**config.mk**
```make
export PLATFORM = asap7
export DESIGN_NAME = keyentry
export DESIGN_NICKNAME = d
export VERILOG_FILES = /design/src/rtl/keyentry.sv
export SDC_FILE = /design/constraint.sdc
export NUM_CORES = 1
export LEC_CHECK = 0
export ABC_AREA = 1
export ABC_CLOCK_PERIOD_IN_PS = 310
export CORE_AREA = 1.2 1.2 13.7 13.9
export CORNER = BC
export CTS_CLUSTER_DIAMETER = 20
export DETAILED_ROUTE_END_ITERATION = 10
export DIE_AREA = 0 0 14.9 15.1
export DONT_BUFFER_PORTS = 1
export PLACE_DENSITY = 0.71
export REMOVE_ABC_BUFFERS = 1
export SLEW_MARGIN = 30
export SYNTH_ARGS = -nofsm -noshare
export SYNTH_HDL_FRONTEND = slang
export SYNTH_SLANG_ARGS = --single-unit
```
**constraint.sdc**
```tcl
# times in ps, capacitances in fF
create_clock -name clk -period 310 [get_ports clk]
set_input_delay 62 -clock clk [delete_from_list [all_inputs] [get_ports clk]]
set_output_delay 62 -clock clk [all_outputs]
set_load 1 [all_outputs]
```
**src/rtl/keyentry.sv**
```systemverilog
// Decimal digit-entry: synchronise and debounce ten digit keys, shift presses into a
// 3-digit BCD entry, and convert the entry to binary with a sequential x10 accumulator.
module keyentry #(
    parameter int DEB_CNT = 50000,
    parameter int DEB_W   = 16
) (
    input  logic        clk,
    input  logic        RST,
    input  logic [9:0]  keys,
    input  logic        clr,
    output logic [11:0] bcd,
    output logic [1:0]  ndig,
    output logic [9:0]  bin,
    output logic        bin_valid,
    output logic        busy
);

    localparam logic [DEB_W-1:0] CNT_MAX = DEB_W'(DEB_CNT - 1);

    localparam logic [0:0] P_IDLE = 1'b0;
    localparam logic [0:0] P_HELD = 1'b1;

    localparam logic [1:0] CIDLE = 2'd0;
    localparam logic [1:0] C2    = 2'd1;
    localparam logic [1:0] C1    = 2'd2;
    localparam logic [1:0] C0    = 2'd3;

    logic [9:0]       sync1, key_s, cand, key_db;
    logic [DEB_W-1:0] cnt, cnt_inc;
    logic [0:0]       pstate, pstate_d;
    logic [1:0]       cstate;
    logic [11:0]      snap, bcd_d;
    logic [1:0]       ndig_d;
    logic [9:0]       acc, acc_x10;
    logic             key_nz, onehot, strobe, start;
    logic [3:0]       digit;

    assign cnt_inc = cnt + DEB_W'(1);

    // Debounce works on the whole vector: any change restarts the stability count.
    always_ff @(posedge clk) begin
        if (RST) begin
            sync1  <= '0;
            key_s  <= '0;
            cand   <= '0;
            key_db <= '0;
            cnt    <= '0;
        end else begin
            sync1 <= keys;
            key_s <= sync1;
            if (key_s != cand) begin
                cand <= key_s;
                cnt  <= '0;
            end else if (cnt != CNT_MAX) begin
                cnt <= cnt_inc;
                if (cnt_inc == CNT_MAX) key_db <= cand;
            end
        end
    end

    always_comb begin
        key_nz = |key_db;
        onehot = key_nz && ((key_db & (key_db - 10'd1)) == 10'd0);
        digit  = 4'd0;
        for (int i = 0; i < 10; i++) begin
            if (key_db[i]) digit = 4'(i);
        end
        strobe   = (pstate == P_IDLE) && onehot;
        pstate_d = pstate;
        if (pstate == P_IDLE && key_nz) pstate_d = P_HELD;
        else if (pstate == P_HELD && !key_nz) pstate_d = P_IDLE;
    end

    // clr takes priority over a coincident digit strobe.
    always_comb begin
        bcd_d  = bcd;
        ndig_d = ndig;
        if (clr) begin
            bcd_d  = 12'd0;
            ndig_d = 2'd0;
        end else if (strobe) begin
            bcd_d  = {bcd[7:0], digit};
            ndig_d = (ndig == 2'd3) ? 2'd3 : ndig + 2'd1;
        end
        start = clr | strobe;
    end

    assign acc_x10 = (acc << 3) + (acc << 1);
    assign busy    = (cstate != CIDLE);

    always_ff @(posedge clk) begin
        if (RST) begin
            pstate    <= P_IDLE;
            bcd       <= '0;
            ndig      <= '0;
            cstate    <= CIDLE;
            snap      <= '0;
            acc       <= '0;
            bin       <= '0;
            bin_valid <= 1'b0;
        end else begin
            pstate    <= pstate_d;
            bcd       <= bcd_d;
            ndig      <= ndig_d;
            bin_valid <= 1'b0;
            // A new start always wins, aborting any conversion in flight.
            if (start) begin
                snap   <= bcd_d;
                cstate <= C2;
            end else begin
                case (cstate)
                    C2: begin
                        acc    <= {6'd0, snap[11:8]};
                        cstate <= C1;
                    end
                    C1: begin
                        acc    <= acc_x10 + {6'd0, snap[7:4]};
                        cstate <= C0;
                    end
                    C0: begin
                        bin       <= acc_x10 + {6'd0, snap[3:0]};
                        bin_valid <= 1'b1;
                        cstate    <= CIDLE;
                    end
                    default: cstate <= CIDLE;
                endcase
            end
        end
    end

endmodule

```
### After elaboration in Yosys (flattened, before gate mapping)

Index checks and enable logic that the tools add are counted.

* $add $sub $neg: 6
* bitwise gates (word level): 5
* reductions and logical operators: 16
* equal/unequal tests: 7
* muxes and demuxes: 18

Operators by type and width (count)
* 2-to-1 mux 4 bit: 8
* 2-to-1 mux 12 bit: 2
* one-hot mux 9 bit (2 select lines): 1
* adder 16 x 1 -> 16 bit, second input constant: 1
* equality test 16 bit, second input constant: 1
* != test 16 bit, second input constant: 1
* adder 10 bit: 1
* adder 10 x 4 -> 10 bit: 1
* AND 10 bit: 1
* logical NOT 10 bit: 1
* != test 10 bit: 1
* OR reduction 10 bit: 1
* subtractor 10 x 1 -> 10 bit, second input constant: 1
* adder 9 x 4 -> 9 bit: 1
* equality test 2 bit, second input constant: 3
* nonzero test 2 bit: 3
* OR reduction 2 bit: 3
* 2-to-1 mux 1 bit: 5
* logical AND 1 bit: 4
* one-hot mux 2 bit (2 select lines): 1
* AND reduction 2 bit: 2
* inverter 1 bit: 3
* AND reduction 3 bit: 1
* adder 2 x 1 -> 2 bit, second input constant: 1
* 4 further kinds: 4

* flip-flop bits (word level): 105
* word-level logic and storage cells: 66

### Longest topological paths before layout

Gate-level depths: netlist of run 1.

* depth after elaboration: 11
* depth in mapped cells: 15

### Worst setup path after synthesis of run 1

No wires, ideal clock.

* path type: register -> register
* from: reg acc[1]
* to: reg bin[9]
* arrival: 278.6 ps
* clock period less this slack: 293.9 ps
* buffers on the path: 0
* cell stages (with the launch flop): 13
* slack: 16.1 ps
* path through: DFFHQNx1 INVx1 FAx1 FAx1 AND3x1 AND2x2 AND2x2 NAND2x1 INVx1 OAI21x1 NAND2x1 NOR2x1 NOR2x1

* cells in the longest elaborated chain, start to end: 2

Ends and longest elaborated chain
* from (decl): line 34 `logic [9:0] acc, acc_x10;`
* from (signal assigned): line 113 `acc <= {6'd0, snap[11:8]};`
* from (signal assigned): line 117 `acc <= acc_x10 + {6'd0, snap[7:4]};`
* adder 10 bit: line 88 `assign acc_x10 = (acc << 3) + (acc << 1);`
* adder 10 x 4 -> 10 bit: line 121 `bin <= acc_x10 + {6'd0, snap[3:0]};`
* to (signal assigned): line 121
* to (decl): line 13 `output logic [9:0] bin,`

Every way passes these cells.
A chain may end at the register's enable or synchronous reset.

### Worst setup path in the final report of run 1

* from: reg acc[0]
* to: reg bin[9]

Same word-level chain as after synthesis.

==> flow_metrics.env, run 1 <==
export IMPL_cp_required_ps=354
export IMPL_io_pin_count=39
export IMPL_ys_async_sr_fraction_pct=0
export IMPL_p_per_area_nw_per_um2=11300
export IMPL_final_cell_area_sq_um=79.7
export IMPL_grt_pass1_vias=4070
export IMPL_end_kind="flip-flop"
export IMPL_cts_root_buf="BUFx4"
export IMPL_wl_m2_microns=472
export IMPL_ant_nets=0
export IMPL_syn2layout_area_growth_pct=5.15
export IMPL_clkSlewWorstSetupHoldPaths_ps=25
export IMPL_port_buffers=0
export IMPL_wl_per_cell_microns=1.61
export IMPL_placed_area_sq_um=77.6
export IMPL_grt_pass1_wl_microns=1800
export IMPL_layout_commonest_cell="DFFHQNx1"
export IMPL_ys_seq_elements=105
export IMPL_post_place_cells=652
export IMPL_synthCells=572
export IMPL_worst_pin_slew_ps=92.8
export IMPL_grt_overflow=0
export IMPL_skew_ps=4.49
export IMPL_die_w_microns=14.9
export IMPL_relSlewSlack_pct=71.0
export IMPL_numCtsBuffers=9
export IMPL_clock_fmax_ghz=3.50
export IMPL_setup_viol=0
export IMPL_hold_slack_ps=8.07
export IMPL_via_count=4150
export IMPL_drv_slew=0
export IMPL_hpwl_microns=817
export IMPL_fill_cells=761
export IMPL_clock_sinks=105
export IMPL_power_mw=0.900
export IMPL_core_area_sq_um=154
export IMPL_syn_area_per_cell_sq_um=0.133
export IMPL_ys_seq_area_share_pct=40.4
export IMPL_hold_viol=0
export IMPL_fp_row_count=46
export IMPL_cp_max_fo=6
export IMPL_netlist_area_sq_um=75.8
export IMPL_drv_cap=0
export IMPL_grt_start_max_net_pins=41
export IMPL_antenna_cells=0
export IMPL_ys_types=32
export IMPL_viasPerCell=6.21
export IMPL_fin_nets=590
export IMPL_final_cell_mix="DFFHQNx1 (105), INVx1 (86), NOR2x1 (65)"
export IMPL_max_vdd_ir_drop_mv=3.28
export IMPL_htreeDepth=3
export IMPL_cp_arrival_ps=330
export IMPL_finalCriticalPeriod_ps=286
export IMPL_top_layer_used="M5"
export IMPL_gp_congestion=0.533
export IMPL_cts_tree="built"
export IMPL_cts_resized=0
export IMPL_insertion_delay_ps=51
export IMPL_rsz0062_at_grt="no"
export IMPL_drt_total_wl_microns=1080
export IMPL_dr_wl_m4_microns=71
export IMPL_crit_type="flip-flop to flip-flop"
export IMPL_tns_ps=0
export IMPL_p_leak_nw=48.9
export IMPL_dr_wl_m3_microns=499
export IMPL_status="finished, final reports clean"
export IMPL_start_util_pct=49.2
export IMPL_drive_gt1_share_pct=21.9
export IMPL_die_area_sq_um=225
export IMPL_fin_crit_sh_pct=92.1
export IMPL_instances_no_fill=668
export IMPL_fp_dieH_microns=15.1
export IMPL_ys_warnings_count=1
export IMPL_drc_errors=0
export IMPL_synth_flop_cell="DFFHQNx1"
export IMPL_drt_initial_drc_count=62
export IMPL_dr_pass1_iters=4
export IMPL_hold_path_class="primary input to flip-flop"
export IMPL_clk_path_buf_depth=2
export IMPL_grt_usage_pct=6.04
export IMPL_postCtsHoldBufs=0
export IMPL_cp_start_kind="flip-flop"
export IMPL_cts_setup_buffers=0
[metal layers]
layer  global-route usage, %  vias to the layer above
M7                         0                        -
M6                         0                        0
M3                      11.6                      113
M1                         -                     1772
M5                      2.16                        0
M2                      13.6                     2237
M4                      2.16                       28
[critical path: stages (launching register included)]
cell      delay, ps
DFFHQNx1         57
NOR2x1           19
FAx1             60
INVx1            25
AND3x1           26
AND2x2           18
AND2x2           17
NAND2x1          10
INVx1            10
OAI21x1           9
NAND2x1          10
NOR2x1            9
NOR2x1            9
[sequential cells by signal, indices dropped and copies added (netlist names)]
| name | cells |
|---|---|
| sync1 | 10 |
| cstate | 2 |
| bcd | 12 |
| key_s | 10 |
| bin_valid | 1 |
| acc | 9 |
| cnt | 16 |
| snap | 12 |
| bin | 10 |
| key_db | 10 |
| cand | 10 |
| ndig | 2 |
| pstate | 1 |
[cells by family (layout without fill, tap and decap cells)]
family	Yosys count	after routing	synth area share, %
AOI/OAI and AO/OA	115	115	16.6
xor gates and xnor gates	33	33	6.98
adders and majority gates	6	6	1.62
buffers and inverters	107	111	7.15
DFF	105	105	40.4
and+or+nand+nor	206	206	27.3
[power breakdown]
part,internal [mW],switching [mW],total [mW]
sequential,0.513,0.00538,0.519
combinational,0.0181,0.0293,0.0475
clock,0.148,0.186,0.334
[stage by stage]
| stage | worst slack [ps] | util (%) |
|---|---|---|
| finish | 24.4 | 51.7 |
| global route | 9.61 | 51.7 |
| CTS | 23.6 | 51.7 |
| detailed placement | 20.6 | 50.3 |
| global placement | 27.6 | 50.3 |
| floorplan | 15.1 | - |
[cell usage after synthesis, drive strengths merged, types with 2 or more instances]
| library cell | instances | share of area, % |
|---|---|---|
| AND2 | 46 | 5.5 |
| AND3 | 24 | 2.9 |
| AND4 | 3 | 0.42 |
| AO21 | 26 | 3.0 |
| AOI21 | 43 | 6.6 |
| BUF | 20 | 2.1 |
| DFFHQN | 105 | 40 |
| FA | 6 | 1.6 |
| INV | 87 | 5.1 |
| NAND2 | 35 | 4.2 |
| NAND3 | 22 | 4.8 |
| NOR2 | 68 | 8.1 |
| NOR3 | 2 | 0.60 |
| OA21 | 9 | 1.2 |
| OAI21 | 36 | 5.5 |
| OR2 | 3 | 0.35 |
| XNOR2 | 14 | 3.0 |
| XOR2 | 19 | 4.0 |
[layout make-up]
class                   instances  area (sq um)  area share (%)
multi-input cells             360          39.8            49.9
flip-flops and latches        105          30.6            38.4
inverters                      87          3.85            4.83
well taps                      92          2.68            3.36
clock buffers                  11          1.59            1.99
repair buffers                  8         0.700           0.878
clock inverters                 5         0.510           0.640
[worst paths after layout]
path,start,end,slack (ps),cells past startpoint
worst min register to register,sync1[7],key_s[7],32,1
worst max register to register,acc[0],bin[9],24,12
worst min-delay path,keys[9],sync1[9],8,1
worst max-delay path,acc[0],bin[9],24,12
(Power assumes the default switching activity.)
==> run 2, diff against run 1 <==
--- a/config.mk
+++ b/config.mk
@@ -6,13 +6,14 @@
 export NUM_CORES = 1
 export LEC_CHECK = 0
 export ABC_AREA = 1
-export ABC_CLOCK_PERIOD_IN_PS = 310
-export CORE_AREA = 1.2 1.2 13.7 13.9
+export ABC_CLOCK_PERIOD_IN_PS = 330
+export CORE_AREA = 1 1 13.5 13.7
 export CORNER = BC
 export CTS_CLUSTER_DIAMETER = 20
 export DETAILED_ROUTE_END_ITERATION = 10
-export DIE_AREA = 0 0 14.9 15.1
+export DIE_AREA = 0 0 14.5 14.7
 export DONT_BUFFER_PORTS = 1
+export MAX_ROUTING_LAYER = M5
 export PLACE_DENSITY = 0.71
 export REMOVE_ABC_BUFFERS = 1
 export SLEW_MARGIN = 30
==> constraint.sdc (replaced) <==
# times in ps, capacitances in fF
create_clock -name clk -period 330 [get_ports clk]
set_input_delay 66 -clock clk [delete_from_list [all_inputs] [get_ports clk]]
set_output_delay 66 -clock clk [all_outputs]
set_load 1 [all_outputs]
==> flow_metrics.env, run 2 (synthesis gave the netlist of run 1 again) <==
export IMPL_drc_errors=0
export IMPL_start_util_pct=48.9
export IMPL_crit_type="flip-flop to flip-flop"
export IMPL_wl_m2_microns=469
export IMPL_post_place_cells=650
export IMPL_viasPerCell=6.23
export IMPL_cts_resized=0
export IMPL_ant_nets=0
export IMPL_final_cell_mix="DFFHQNx1 (105), INVx1 (86), NOR2x1 (65)"
export IMPL_via_count=4147
export IMPL_dr_wl_m3_microns=500
export IMPL_max_flop_register="cnt"
export IMPL_numCtsBuffers=9
export IMPL_instances_no_fill=666
export IMPL_cts_setup_buffers=0
export IMPL_r2r_start="acc[0]"
export IMPL_setup_viol=0
export IMPL_die_area_sq_um=213
export IMPL_path_buf_inv=2
export IMPL_largest_reg_flops=16
export IMPL_critPathCapture="bin[9]"
export IMPL_p_per_area_nw_per_um2=10700
export IMPL_postCtsHoldBufs=0
export IMPL_fin_crit_sh_pct=88.0
export IMPL_cpPeakStageDelay_ps=61
export IMPL_tns_ps=0
export IMPL_max_vdd_ir_drop_mv=3.18
export IMPL_hold_path_class="primary input to flip-flop"
export IMPL_p_switching_mw=0.206
export IMPL_reg_top3="cnt x16, bcd x12, snap x12"
export IMPL_grt_start_max_net_pins=41
export IMPL_drive_gt1_share_pct=21.6
export IMPL_hpwl_microns=805
export IMPL_io_pin_count=39
export IMPL_intPower_mw=0.644
export IMPL_wl_per_cell_microns=1.58
export IMPL_cts_root_buf="BUFx4"
export IMPL_clock_fmax_ghz=3.44
export IMPL_crit_chain="NOR2x1 > FAx1 > INVx1 > AND3x1 > AND2x2 > AND2x2 > NAND2x1 > INVx1 > OAI21x1 > NAND2x1 > NOR2x1 > NOR2x1"
export IMPL_slowest_stage="FAx1"
export IMPL_status="finished, final reports clean"
export IMPL_r2r_slack_ps=40
export IMPL_cp_max_fo=6
export IMPL_die_w_microns=14.5
export IMPL_reg2reg_depth=12
export IMPL_drt_total_wl_microns=1060
export IMPL_drv_cap=0
export IMPL_skew_ps=4.60
export IMPL_syn2layout_area_growth_pct=5.27
export IMPL_port_buffers=0
export IMPL_fp_row_count=46
export IMPL_layout_commonest_cell="DFFHQNx1"
export IMPL_r2r_end="bin[9]"
export IMPL_swShare_pct=24.3
export IMPL_grt_usage_pct=8.45
export IMPL_grt_pass1_wl_microns=1810
export IMPL_fp_dieH_microns=14.7
export IMPL_grt_overflow=0
export IMPL_critPathTopFamily="simple AND/OR/NAND/NOR gates"
export IMPL_end_kind="flip-flop"
export IMPL_multi_input_area_sq_um=39.8
export IMPL_insertion_delay_ps=51
export IMPL_clock_sinks=105
export IMPL_htreeDepth=3
export IMPL_crit_start="acc[0]"
export IMPL_hold_viol=0
export IMPL_p_leak_nw=48.7
export IMPL_fin_nets=588
export IMPL_power_mw=0.850
export IMPL_worst_pin_slew_ps=94.2
export IMPL_rsz0062_at_grt="no"
export IMPL_antenna_cells=0
export IMPL_dr_pass1_iters=3
export IMPL_core_area_sq_um=155
export IMPL_drt_initial_drc_count=105
export IMPL_gp_congestion=0.593
export IMPL_drv_slew=0
export IMPL_cp_common_cell="NOR2x1"
export IMPL_cts_tree="built"
export IMPL_p_comb_share_pct=5.2
export IMPL_grt_pass1_vias=4158
export IMPL_relSlewSlack_pct=70.6
export IMPL_clkSlewWorstSetupHoldPaths_ps=24
export IMPL_clk_path_buf_depth=2
export IMPL_cp_start_kind="flip-flop"
export IMPL_dr_wl_m4_microns=53
export IMPL_fill_cells=794
export IMPL_cp_arrival_ps=332
export IMPL_cp_required_ps=371
export IMPL_p_clk_share_pct=37.5
export IMPL_placed_area_sq_um=77.5
export IMPL_crit_cells=12
export IMPL_finalCriticalPeriod_ps=290
export IMPL_regArea_sq_um=30.6
export IMPL_power_frac_seq_pct=57.3
export IMPL_final_cell_area_sq_um=79.8
run 2: routing by layer:
| layer | global-route usage, % | share of wire [%] | vias to the layer above |
|---|---|---|---|
| M3 | 12.8 | 47 | 118 |
| M2 | 15.2 | 44 | 2231 |
| M1 | - | - | 1768 |
| M4 | 1.49 | 5.0 | 30 |
| M7 | - | 0 | - |
| M6 | - | 0 | 0 |
| M5 | 2.10 | 3.0 | 0 |
run 2: cell type report:
class                   instances  area share (%)
clock buffers                  12            2.14
well taps                      92            3.36
flip-flops and latches        105            38.4
repair buffers                  6           0.658
multi-input cells             360            49.8
inverters                      87            4.82
clock inverters                 4           0.822
run 2: worst min path at each step:
stage                   from       end  slack, ps  cells past startpoint
floorplan           sync1[0]  key_s[0]         32                      1
global placement    sync1[3]  key_s[3]         33                      1
detailed placement  sync1[6]  key_s[6]         33                      1
CTS                  keys[6]  sync1[6]         11                      1
global route         keys[2]  sync1[2]          8                      1
finish               keys[2]  sync1[2]         12                      1
run 2: worst register-to-register path, delay by kind of cell, from the launching register on:
family                   cells  stage delay [ps]
AO/OA/AOI/OAI                1                9
adder cells (fa/ha/maj)      1               61
buffers and inverters        2               36
flip-flops                   1               58
AND/OR/NAND/NOR              8              119
run 2: through the flow:
stage	hold slack [ps]	setup slack [ps]	util, %
after CTS	10.9	37.8	51.5
after global routing	8.13	20.5	51.5
after global placement	32.9	42.9	50.0
after floorplan	32.4	35.1	-
final	12.3	39.7	51.5
after detailed placement	33.2	34.7	50.0
run 2: power by group through the flow:
| stage | Clock, mW | Sequential (mW) | Combinational [mW] |
|---|---|---|---|
| after floorplan | 0 | 0.506 | 0.0415 |
| after global placement | 0 | 0.506 | 0.0445 |
| after global routing | 0.337 | 0.488 | 0.0467 |
| after detailed placement | 0 | 0.507 | 0.0446 |
| after CTS | 0.324 | 0.487 | 0.0447 |
| final | 0.319 | 0.487 | 0.0443 |
